--- config.mk ---
export PLATFORM = ihp-sg13g2
export DESIGN_NAME = fir_coeff_ctrl_flat
export DESIGN_NICKNAME = d
export VERILOG_FILES = /design/src/rtl/fir_pkg.sv /design/src/rtl/fir_coeff_ctrl_if.sv /design/src/rtl/fir_rd_lat_pipe.sv /design/src/rtl/fir_coeff_ctrl.sv /design/src/flat_wrapper.sv
export SDC_FILE = /design/constraint.sdc
export NUM_CORES = 1
export LEC_CHECK = 0
export ABC_AREA = 1
export BUFFER_PORTS_ARGS = -buffer_cell sg13g2_buf_2
export CAP_MARGIN = 25
export CELL_PAD_IN_SITES_DETAIL_PLACEMENT = 0
export CELL_PAD_IN_SITES_GLOBAL_PLACEMENT = 1
export CORE_MARGIN = 17
export CORE_UTILIZATION = 40
export DETAILED_ROUTE_END_ITERATION = 10
export GPL_ROUTABILITY_DRIVEN = 1
export PLACE_DENSITY = 0.88
export SLEW_MARGIN = 5
export SYNTH_ARGS = -nofsm -noshare
export SYNTH_HDL_FRONTEND = slang
export SYNTH_SLANG_ARGS = --single-unit
export TNS_END_PERCENT = 1
--- constraint.sdc ---
create_clock -name iClk12M -period 1.1 [get_ports iClk12M]
set_input_delay 0.11 -clock iClk12M [delete_from_list [all_inputs] [get_ports iClk12M]]
set_output_delay 0.11 -clock iClk12M [all_outputs]
set_load 0.05 [all_outputs]
--- src/rtl/fir_pkg.sv ---
// Shared constants and types for the FIR coefficient SRAM controller.
package fir_pkg;

  localparam int NUM_TAPS = 10;
  localparam int ADDR_W   = 4;
  localparam int DATA_W   = 16;
  localparam int RD_LAT   = 1;
  localparam int DRAIN_W  = $clog2(RD_LAT + 2);

  typedef enum logic [1:0] {
    IDLE  = 2'd0,
    WR    = 2'd1,
    RD    = 2'd2,
    DRAIN = 2'd3
  } state_t;

  // Tag that travels alongside each SRAM read until its data comes back.
  typedef struct packed {
    logic              valid;
    logic [ADDR_W-1:0] tap;
    logic              last;
  } tap_tag_t;

endpackage

--- src/rtl/fir_coeff_ctrl_if.sv ---
// Host write port, sample trigger, coefficient stream and SRAM pins of fir_coeff_ctrl.
interface fir_coeff_ctrl_if;
  import fir_pkg::*;

  // Host write handshake: a write transfers in any cycle where iCoeffWrEn and
  // oCoeffWrRdy are both high; the host holds iCoeffAddr/iCoeffData stable
  // and keeps iCoeffWrEn high until that cycle.
  logic              iCoeffWrEn;
  logic [ADDR_W-1:0] iCoeffAddr;
  logic [DATA_W-1:0] iCoeffData;
  logic              oCoeffWrRdy;
  logic              oAddrErr;

  logic              iSampleVld;
  logic              oOverrun;
  logic              oBusy;
  logic              oCoeffVld;
  logic [ADDR_W-1:0] oCoeffTap;
  logic [DATA_W-1:0] oCoeffDt;
  logic              oSweepDone;

  logic              oCsnRam;
  logic              oWrnRam;
  logic [ADDR_W-1:0] oAddrRam;
  logic [DATA_W-1:0] oWtDtRam;
  logic [DATA_W-1:0] iRdDtRam;

  state_t            dbg_state;

  modport master (
    output iCoeffWrEn, iCoeffAddr, iCoeffData, iSampleVld, iRdDtRam,
    input  oCoeffWrRdy, oAddrErr, oOverrun, oBusy, oCoeffVld, oCoeffTap,
    input  oCoeffDt, oSweepDone, oCsnRam, oWrnRam, oAddrRam, oWtDtRam,
    input  dbg_state
  );

  modport slave (
    input  iCoeffWrEn, iCoeffAddr, iCoeffData, iSampleVld, iRdDtRam,
    output oCoeffWrRdy, oAddrErr, oOverrun, oBusy, oCoeffVld, oCoeffTap,
    output oCoeffDt, oSweepDone, oCsnRam, oWrnRam, oAddrRam, oWtDtRam,
    output dbg_state
  );

endinterface

--- src/rtl/fir_rd_lat_pipe.sv ---
// Carries the {valid, tap, last} tag of each SRAM read for RD_LAT+1 cycles and
// captures the returned SRAM word in the final stage.
module fir_rd_lat_pipe
  import fir_pkg::*;
(
  input  logic              clk,
  input  logic              rst,
  input  tap_tag_t          tag_i,
  input  logic [DATA_W-1:0] rd_data_i,
  output tap_tag_t          tag_o,
  output logic [DATA_W-1:0] data_o
);

  tap_tag_t          stage_q [RD_LAT+1];
  tap_tag_t          stage_d [RD_LAT+1];
  logic [DATA_W-1:0] data_q;
  logic [DATA_W-1:0] data_d;

  // The tag entering the last stage belongs to the word on rd_data_i this cycle.
  always_comb begin
    stage_d[0] = tag_i;
    for (int i = 1; i <= RD_LAT; i++) begin
      stage_d[i] = stage_q[i-1];
    end
    data_d = data_q;
    if (stage_d[RD_LAT].valid) begin
      data_d = rd_data_i;
    end
  end

  always_ff @(posedge clk) begin
    if (rst) begin
      for (int i = 0; i <= RD_LAT; i++) begin
        stage_q[i] <= '0;
      end
      data_q <= '0;
    end else begin
      for (int i = 0; i <= RD_LAT; i++) begin
        stage_q[i] <= stage_d[i];
      end
      data_q <= data_d;
    end
  end

  assign tag_o  = stage_q[RD_LAT];
  assign data_o = data_q;

endmodule

--- src/rtl/fir_coeff_ctrl.sv ---
// Owns the coefficient SRAM: single-cycle host writes, and a full-tap read sweep
// per input sample delivered to the MAC as a tagged coefficient stream.
module fir_coeff_ctrl
  import fir_pkg::*;
(
  input logic            iClk12M,
  input logic            iRst,
  fir_coeff_ctrl_if.slave bus
);

  state_t            state_q, state_d;
  logic [ADDR_W-1:0] tap_q, tap_d;
  logic [DRAIN_W-1:0] drain_q, drain_d;
  logic              csn_q, csn_d;
  logic              wrn_q, wrn_d;
  logic [ADDR_W-1:0] addr_q, addr_d;
  logic [DATA_W-1:0] wdata_q, wdata_d;
  logic              addr_err_q, addr_err_d;
  logic              overrun_q, overrun_d;
  logic              wr_rdy;
  logic              wr_fire;
  tap_tag_t          rd_tag;
  tap_tag_t          out_tag;
  logic [DATA_W-1:0] out_data;

  assign wr_rdy  = (state_q == IDLE) & ~bus.iSampleVld & ~iRst;
  assign wr_fire = bus.iCoeffWrEn & wr_rdy;

  // SRAM pins are registered, so they are derived from the state being entered.
  always_comb begin
    state_d    = state_q;
    tap_d      = tap_q;
    drain_d    = drain_q;
    csn_d      = 1'b1;
    wrn_d      = 1'b1;
    addr_d     = '0;
    wdata_d    = wdata_q;
    addr_err_d = 1'b0;
    overrun_d  = bus.iSampleVld & (state_q != IDLE);
    unique case (state_q)
      IDLE: begin
        if (bus.iSampleVld) begin
          state_d = RD;
          tap_d   = '0;
        end else if (wr_fire) begin
          if (bus.iCoeffAddr < ADDR_W'(NUM_TAPS)) begin
            state_d = WR;
            csn_d   = 1'b0;
            wrn_d   = 1'b0;
            addr_d  = bus.iCoeffAddr;
            wdata_d = bus.iCoeffData;
          end else begin
            addr_err_d = 1'b1;
          end
        end
      end
      WR: begin
        state_d = IDLE;
      end
      RD: begin
        if (tap_q == ADDR_W'(NUM_TAPS - 1)) begin
          state_d = DRAIN;
          drain_d = '0;
        end else begin
          tap_d = tap_q + ADDR_W'(1);
        end
      end
      DRAIN: begin
        if (drain_q == DRAIN_W'(RD_LAT)) begin
          state_d = IDLE;
        end else begin
          drain_d = drain_q + DRAIN_W'(1);
        end
      end
      default: begin
        state_d = IDLE;
      end
    endcase
    if (state_d == RD) begin
      csn_d  = 1'b0;
      addr_d = tap_d;
    end
  end

  always_ff @(posedge iClk12M) begin
    if (iRst) begin
      state_q    <= IDLE;
      tap_q      <= '0;
      drain_q    <= '0;
      csn_q      <= 1'b1;
      wrn_q      <= 1'b1;
      addr_q     <= '0;
      wdata_q    <= '0;
      addr_err_q <= 1'b0;
      overrun_q  <= 1'b0;
    end else begin
      state_q    <= state_d;
      tap_q      <= tap_d;
      drain_q    <= drain_d;
      csn_q      <= csn_d;
      wrn_q      <= wrn_d;
      addr_q     <= addr_d;
      wdata_q    <= wdata_d;
      addr_err_q <= addr_err_d;
      overrun_q  <= overrun_d;
    end
  end

  // Tag the read whose address is on the SRAM pins this cycle.
  always_comb begin
    rd_tag = '0;
    if (state_q == RD) begin
      rd_tag.valid = 1'b1;
      rd_tag.tap   = addr_q;
      rd_tag.last  = (addr_q == ADDR_W'(NUM_TAPS - 1));
    end
  end

  fir_rd_lat_pipe u_rd_pipe (
    .clk       (iClk12M),
    .rst       (iRst),
    .tag_i     (rd_tag),
    .rd_data_i (bus.iRdDtRam),
    .tag_o     (out_tag),
    .data_o    (out_data)
  );

  assign bus.oCoeffWrRdy = wr_rdy;
  assign bus.oAddrErr    = addr_err_q;
  assign bus.oOverrun    = overrun_q;
  assign bus.oBusy       = (state_q != IDLE);
  assign bus.oCoeffVld   = out_tag.valid;
  assign bus.oCoeffTap   = out_tag.tap;
  assign bus.oSweepDone  = out_tag.last;
  assign bus.oCoeffDt    = out_data;
  assign bus.oCsnRam     = csn_q;
  assign bus.oWrnRam     = wrn_q;
  assign bus.oAddrRam    = addr_q;
  assign bus.oWtDtRam    = wdata_q;
  assign bus.dbg_state   = state_q;

endmodule

--- src/flat_wrapper.sv ---
// flat-port wrapper written by rule: the top's interface ports become plain ports
module fir_coeff_ctrl_flat import fir_pkg::*;
  (iClk12M, iRst, bus_iCoeffWrEn, bus_iCoeffAddr, bus_iCoeffData, bus_iSampleVld, bus_iRdDtRam, bus_oCoeffWrRdy, bus_oAddrErr, bus_oOverrun, bus_oBusy, bus_oCoeffVld, bus_oCoeffTap, bus_oCoeffDt, bus_oSweepDone, bus_oCsnRam, bus_oWrnRam, bus_oAddrRam, bus_oWtDtRam, bus_dbg_state);
  fir_coeff_ctrl_if bus_i ();
  input logic iClk12M;
  input logic iRst;
  input wire logic [$bits(bus_i.iCoeffWrEn)-1:0] bus_iCoeffWrEn;
  input wire logic [$bits(bus_i.iCoeffAddr)-1:0] bus_iCoeffAddr;
  input wire logic [$bits(bus_i.iCoeffData)-1:0] bus_iCoeffData;
  input wire logic [$bits(bus_i.iSampleVld)-1:0] bus_iSampleVld;
  input wire logic [$bits(bus_i.iRdDtRam)-1:0] bus_iRdDtRam;
  output wire logic [$bits(bus_i.oCoeffWrRdy)-1:0] bus_oCoeffWrRdy;
  output wire logic [$bits(bus_i.oAddrErr)-1:0] bus_oAddrErr;
  output wire logic [$bits(bus_i.oOverrun)-1:0] bus_oOverrun;
  output wire logic [$bits(bus_i.oBusy)-1:0] bus_oBusy;
  output wire logic [$bits(bus_i.oCoeffVld)-1:0] bus_oCoeffVld;
  output wire logic [$bits(bus_i.oCoeffTap)-1:0] bus_oCoeffTap;
  output wire logic [$bits(bus_i.oCoeffDt)-1:0] bus_oCoeffDt;
  output wire logic [$bits(bus_i.oSweepDone)-1:0] bus_oSweepDone;
  output wire logic [$bits(bus_i.oCsnRam)-1:0] bus_oCsnRam;
  output wire logic [$bits(bus_i.oWrnRam)-1:0] bus_oWrnRam;
  output wire logic [$bits(bus_i.oAddrRam)-1:0] bus_oAddrRam;
  output wire logic [$bits(bus_i.oWtDtRam)-1:0] bus_oWtDtRam;
  output wire logic [$bits(bus_i.dbg_state)-1:0] bus_dbg_state;
  assign bus_i.iCoeffWrEn = bus_iCoeffWrEn;
  assign bus_i.iCoeffAddr = bus_iCoeffAddr;
  assign bus_i.iCoeffData = bus_iCoeffData;
  assign bus_i.iSampleVld = bus_iSampleVld;
  assign bus_i.iRdDtRam = bus_iRdDtRam;
  assign bus_oCoeffWrRdy = bus_i.oCoeffWrRdy;
  assign bus_oAddrErr = bus_i.oAddrErr;
  assign bus_oOverrun = bus_i.oOverrun;
  assign bus_oBusy = bus_i.oBusy;
  assign bus_oCoeffVld = bus_i.oCoeffVld;
  assign bus_oCoeffTap = bus_i.oCoeffTap;
  assign bus_oCoeffDt = bus_i.oCoeffDt;
  assign bus_oSweepDone = bus_i.oSweepDone;
  assign bus_oCsnRam = bus_i.oCsnRam;
  assign bus_oWrnRam = bus_i.oWrnRam;
  assign bus_oAddrRam = bus_i.oAddrRam;
  assign bus_oWtDtRam = bus_i.oWtDtRam;
  assign bus_dbg_state = bus_i.dbg_state;
  fir_coeff_ctrl u_core (.iClk12M(iClk12M), .iRst(iRst), .bus(bus_i));
endmodule
==> run_results.csv, run 1 <==
group,metric,value,unit
clocking,clockRootBuffer,"buf_4",
layout,multiInputGateArea,0.00126,mm^2
sta,setup_slack,72.4,ps
status,violations,"fanout limit",
drt,via_per_inst,4.48,
die,core_area,0.0114,mm^2
layout,fin_area,0.00695,mm^2
worst_setup_path,cp_data_arrival_time,1240,ps
placement,port_buffers,89,
hold_path,whs_endpoint,"u_core.bus.oAddrErr",
synthesis,ys_ff_latch,60,
layout,regArea,0.00294,mm^2
sta,maxSlewHeadroom,0.844,
layout,fillers,594,
pwr,ir_drop,0.00770,V
placement,place_congestion,0.504,
worst_setup_path,r2r_slack,80,ps
sta,tns,0,ps
status,outcome,"finished with violations",
drt,topRoutingLayerUsed,"Metal4",
die,fp.dieArea,0.0202,mm^2
worst_setup_path,end_kind,"register",
hold_path,holdCritPathClass,"input pin to register",
sta,finalMaxSlewViolations,0,
global_route,track_usage,0.0656,
layout,mostFrequentLayoutCell,"buf_2",
placement,dp_hpwl,6790,um
clocking,clk_path_buf_depth,2,
global_route,grt_pass1_vias,2230,
hold_path,min_path_cells,4,
hold_path,min_from,"bus_iCoeffWrEn",
pwr,p_leak,327,nW
layout,diodes,0,
global_route,grt_first_pass_wirelength,14200,um
drt,metal3WireLength,3780,um
layout,finish.net_count,513,
sta,hold_ws,59.9,ps
clocking,clock_latency,330,ps
synthesis,yosys_warnings,1,
sta,fin_crit_sh,0.934,
layout,layout.cells.non_filler,475,
drt,drc,0,
clocking,clkTransAtPathRegs,30,ps
drt,wl_metal2,5330,um
synthesis,synth_seq_area_share,0.628,
drt,first_pass_iters,4,
die,initial_core_util,0.412,
placement,place_inst,417,
sta,drv_fanout,1,
worst_setup_path,r2r_end,"u_core.bus.oWtDtRam[1]",
job,drv_cap,0,
synthesis,synth_area,0.00468,mm^2
drt,wire_per_inst,19.5,um
worst_setup_path,crit_required,1310,ps
drt,antenna_left,0,
die,tap_cells,0,
drt,vias,2128,
global_route,grt_start_max_net_pins,17,
layout,drive_above_1_share,0.272,
layout,syn_to_final_growth,48.3,%
clocking,htreeDepth,4,
drt,drt_iter0_markers,91,
worst_setup_path,reg2reg_depth,7,
sta,worst_pin_slew,392,ps
placement,dpl_worst_slack,38.1,ps
synthesis,syn-instance-count,260,
die,die_y,142,um
clocking,cts_made_buffers,17,
layout,fin_util,0.610,
die,io_pins,90,
sta,finalHoldViolCount,0,
sta,fmax,973,MHz
worst_setup_path,r2r_start,"u_core.bus.dbg_state[1]",
clocking,clock_sinks,60,
sta,finalCriticalPeriod,1030,ps
worst_setup_path,critical_path_class,"input pin to register",
global_route,grt-ovfl-total,0,
sta,final-setup-viol-count,0,
worst_setup_path,critPathMaxFanout,8,
pwr,power,5.28,mW
synthesis,syn_area_per_cell,18.0,um^2
placement,place_area,0.00591,mm^2
die,placement_rows,28,
drt,wl_metal4,137,um
die,die_w,142,um
drt,wl,9250,um
layout,final_cell_mix,"buf_2, tiehi, dfrbpq_1, inv_1, dlygate4sd3_1",
sta,skew,3.50,ps
synthesis,yosys.cell_types.count,21,
global_route,antenna_found_initial,0,
sta,rsz0062_at_grt,"false",
worst_setup_path,worstSetupStartpointType,"input pin",
clocking,cts_tree,"built",
pwr,p_per_area,761,mW/mm^2
-- state kept, by name, indices dropped and copies added, names as in the netlist --
signal,flops
u_core.bus.oWtDtRam,16
u_core.bus.oAddrErr,1
u_core.u_rd_pipe.data_o,16
u_core.u_rd_pipe.stage_q,12
u_core.bus.oCsnRam,1
u_core.bus.oOverrun,1
u_core.bus.oWrnRam,1
u_core.tap_q,4
u_core.bus.oAddrRam,4
u_core.bus.dbg_state,2
u_core.drain_q,2
-- cells by family (layout without fill, tap and decap cells) --
| family | count (synthesis) | in the layout | share of synthesized area |
|---|---|---|---|
| simple gates | 62 | 62 | 0.106 |
| flops | 60 | 60 | 0.628 |
| buf+inv | 61 | 217 | 0.103 |
| other cells | 1 | 60 | 0.00155 |
| compound gates | 76 | 76 | 0.161 |
-- critical path, stage by stage --
cell and delay [ps]:
dlygate4sd3_1 360, buf_2 90, nor2_2 70, nand3_1 130, nor2b_2 110, buf_8 110, buf_4 120, o21ai_1 80
a21oi_2 60
-- power by group --
group | switching (mW) | total (mW) | internal, mW
sequential | 0.0300 | 3.08 | 3.05
clock | 0.609 | 1.71 | 1.10
combinational | 0.290 | 0.493 | 0.204
-- final cells by class --
cell class                      count  area share
Sequential cell                    60       0.423
Timing Repair Buffer              148       0.236
Multi-Input combinational cell    138       0.181
Tie cell                           60      0.0627
Clock buffer                       17      0.0564
Inverter                           48      0.0376
Clock inverter                      4     0.00313
-- cell usage after synthesis --
cell	count	area (um^2)
tiehi	1	7.26
o21ai_1	36	327
buf_16	2	90.7
and2_1	1	9.07
a21oi_2	12	174
buf_8	3	70.8
nor2b_1	9	81.6
inv_1	48	261
dfrbpq_1	60	2940
buf_1	6	43.5
nor2_2	1	10.9
nor3_1	2	18.1
nand3_1	1	9.07
nand2_1	30	218
a21oi_1	28	254
nor2_1	14	102
nor2b_2	1	12.7
buf_2	2	18.1
and3_1	1	12.7
and4_1	1	14.5
nand2b_1	1	9.07
-- routing by layer --
| metal | track usage | up-vias |
|---|---|---|
| Metal1 | - | 1238 |
| Metal2 | 0.170 | 868 |
| Metal3 | 0.0979 | 22 |
| Metal4 | 0.00277 | 0 |
| Metal5 | 0 | - |
-- worst max-delay path by stage --
stage / cells past startpoint / from / to
finish: 9 / bus_iSampleVld / u_core.bus.oWtDtRam[1]
global route: 7 / u_core.bus.dbg_state[0] / u_core.bus.oWtDtRam[1]
CTS: 7 / u_core.bus.dbg_state[1] / u_core.bus.oWtDtRam[1]
detailed placement: 7 / u_core.bus.dbg_state[1] / u_core.bus.oWtDtRam[1]
global placement: 7 / u_core.bus.dbg_state[1] / u_core.bus.oWtDtRam[2]
floorplan: 7 / u_core.bus.dbg_state[1] / u_core.bus.oWtDtRam[15]
-- repair_timing --
| item | in CTS | in global routing |
|---|---|---|
| endpoints found under the setup margin | 0 | 11 |
| gates resized for setup | 0 | 4 |
| endpoints found under the hold margin | 38 | 0 |
| hold buffers | 37 | 0 |
| setup buffers | 0 | 0 |
Note: power is estimated with default switching activity, not from simulation.
==> inputs of run 2 (changes only) <==
Settings changed: REMOVE_ABC_BUFFERS from default to 1.
==> run 2 against run 1 <==
  * The run still ends with fanout limit unresolved
  * Clock power is essentially flat
  * Clock skew is essentially flat
  * Combinational power grew 4.3%
  * Critical path type unchanged
  * Critical endpoint is now u_core.bus.oWtDtRam[10]
  * Highest routed layer unchanged
==> run_results.csv, run 2 (synthesis gave the netlist of run 1 again) <==
group,metric,value,unit
placement,place_congestion,0.511,
layout,fin_area,0.00702,mm^2
die,tap_cells,0,
placement,place_area,0.00593,mm^2
global_route,track_usage,0.0672,
sta,hold_ws,90.0,ps
sta,fin_crit_sh,0.983,
die,core_area,0.0114,mm^2
drt,drt_iter0_markers,87,
clocking,clockRootBuffer,"buf_4",
worst_setup_path,end_kind,"register",
layout,final_cell_mix,"buf_2, dfrbpq_1, tiehi, inv_1, dlygate4sd3_1",
pwr,power,5.28,mW
hold_path,holdCritPathClass,"input pin to register",
worst_setup_path,critPathMaxFanout,8,
clocking,clock_latency,330,ps
die,die_w,142,um
drt,via_per_inst,4.48,
drt,wire_per_inst,19.8,um
die,fp.dieArea,0.0202,mm^2
die,die_y,142,um
drt,first_pass_iters,4,
die,initial_core_util,0.412,
layout,mostFrequentLayoutCell,"buf_2",
drt,vias,2173,
global_route,grt-ovfl-total,0,
sta,finalCriticalPeriod,1080,ps
sta,finalMaxSlewViolations,0,
sta,finalHoldViolCount,0,
layout,fillers,608,
layout,syn_to_final_growth,49.9,%
status,violations,"fanout limit",
global_route,grt_pass1_vias,2290,
sta,maxSlewHeadroom,0.926,
worst_setup_path,worstSetupStartpointType,"input pin",
drt,drc,0,
clocking,clk_path_buf_depth,2,
job,drv_cap,0,
clocking,cts_resized,0,
pwr,ir_drop,0.00689,V
sta,drv_fanout,1,
clocking,htreeDepth,4,
global_route,antenna_found_initial,0,
layout,diodes,0,
worst_setup_path,crit_required,1300,ps
sta,rsz0062_at_grt,"true",
layout,drive_above_1_share,0.270,
drt,wl,9620,um
global_route,grt_first_pass_wirelength,14600,um
sta,final-setup-viol-count,0,
clocking,cts_made_buffers,17,
die,io_pins,90,
layout,fin_util,0.617,
sta,skew,3.13,ps
worst_setup_path,cp_data_arrival_time,1280,ps
sta,fmax,925,MHz
status,outcome,"finished with violations",
pwr,p_leak,320,nW
layout,finish.net_count,523,
layout,multiInputGateArea,0.00125,mm^2
layout,regArea,0.00294,mm^2
worst_setup_path,critical_path_class,"input pin to register",
clocking,clock_sinks,60,
placement,port_buffers,89,
drt,antenna_left,0,
die,placement_rows,28,
pwr,p_per_area,753,mW/mm^2
placement,dpl_worst_slack,55.6,ps
placement,dp_hpwl,7220,um
sta,worst_pin_slew,186,ps
sta,setup_slack,18.8,ps
clocking,clkTransAtPathRegs,30,ps
global_route,grt_start_max_net_pins,17,
clocking,cts_tree,"built",
run 2: changes by cell type in the layout (fill, tap and decap cells not counted):
cell	previous run	this run
dfrbpq_1	59	60
nor2_1	13	14
buf_2	91	95
nor2_2	2	1
buf_1	15	21
dfrbpq_2	1	0
run 2: cell type report:
| cell class | count | share of cell area |
|---|---|---|
| flip-flops and latches | 60 | 0.419 |
| repair buffers | 158 | 0.245 |
| multi-input cells | 138 | 0.178 |
| clock buffers | 17 | 0.0558 |
| clock inverters | 4 | 0.00310 |
| inverters | 48 | 0.0372 |
| tie cells | 60 | 0.0620 |
run 2: report_power, final:
group	internal, mW	switching (mW)
registers	3.05	0.0260
clock network	1.10	0.595
logic	0.213	0.301
total	4.36	0.921
run 2: critical path: stages:
cell and delay (ps):
dlygate4sd3_1 360, buf_2 90, nor2_1 80, nand3_1 130, nor2b_2 90, buf_8 100, buf_1 130, o21ai_1 110
a21oi_2 80
run 2: path summary, 6_finish.rpt:
path / start / end / slack, ps / depth (start not counted)
setup / recovery: bus_iSampleVld / u_core.bus.oWtDtRam[10] / 20 / 9
setup reg to reg: u_core.bus.dbg_state[1] / u_core.bus.oWtDtRam[10] / 70 / 7
hold reg to reg: u_core.u_rd_pipe.stage_q[0][0] / u_core.u_rd_pipe.stage_q[0][6] / 260 / 1
hold / removal: iRst / u_core.tap_q[1] / 90 / 3
run 2: metal layers:
layer,vias to the layer above,global-route usage,wire (um)
Metal4,0,0,81
Metal3,18,0.103,4090
Metal5,-,0,0
Metal2,898,0.174,5450
Metal1,1257,-,-
run 2: metrics by stage:
step / setup TNS (ps) / cells
global route: -74.8 / 485
finish: 0 / 485
floorplan: -6930 / 306
global placement: 0 / 420
CTS: 0 / 478
detailed placement: 0 / 420
run 2: repair_timing:
item,in CTS,in global routing
hold buffers,37,0
setup buffers,0,7
endpoints found under the hold margin,38,0
endpoints found under the setup margin,0,20
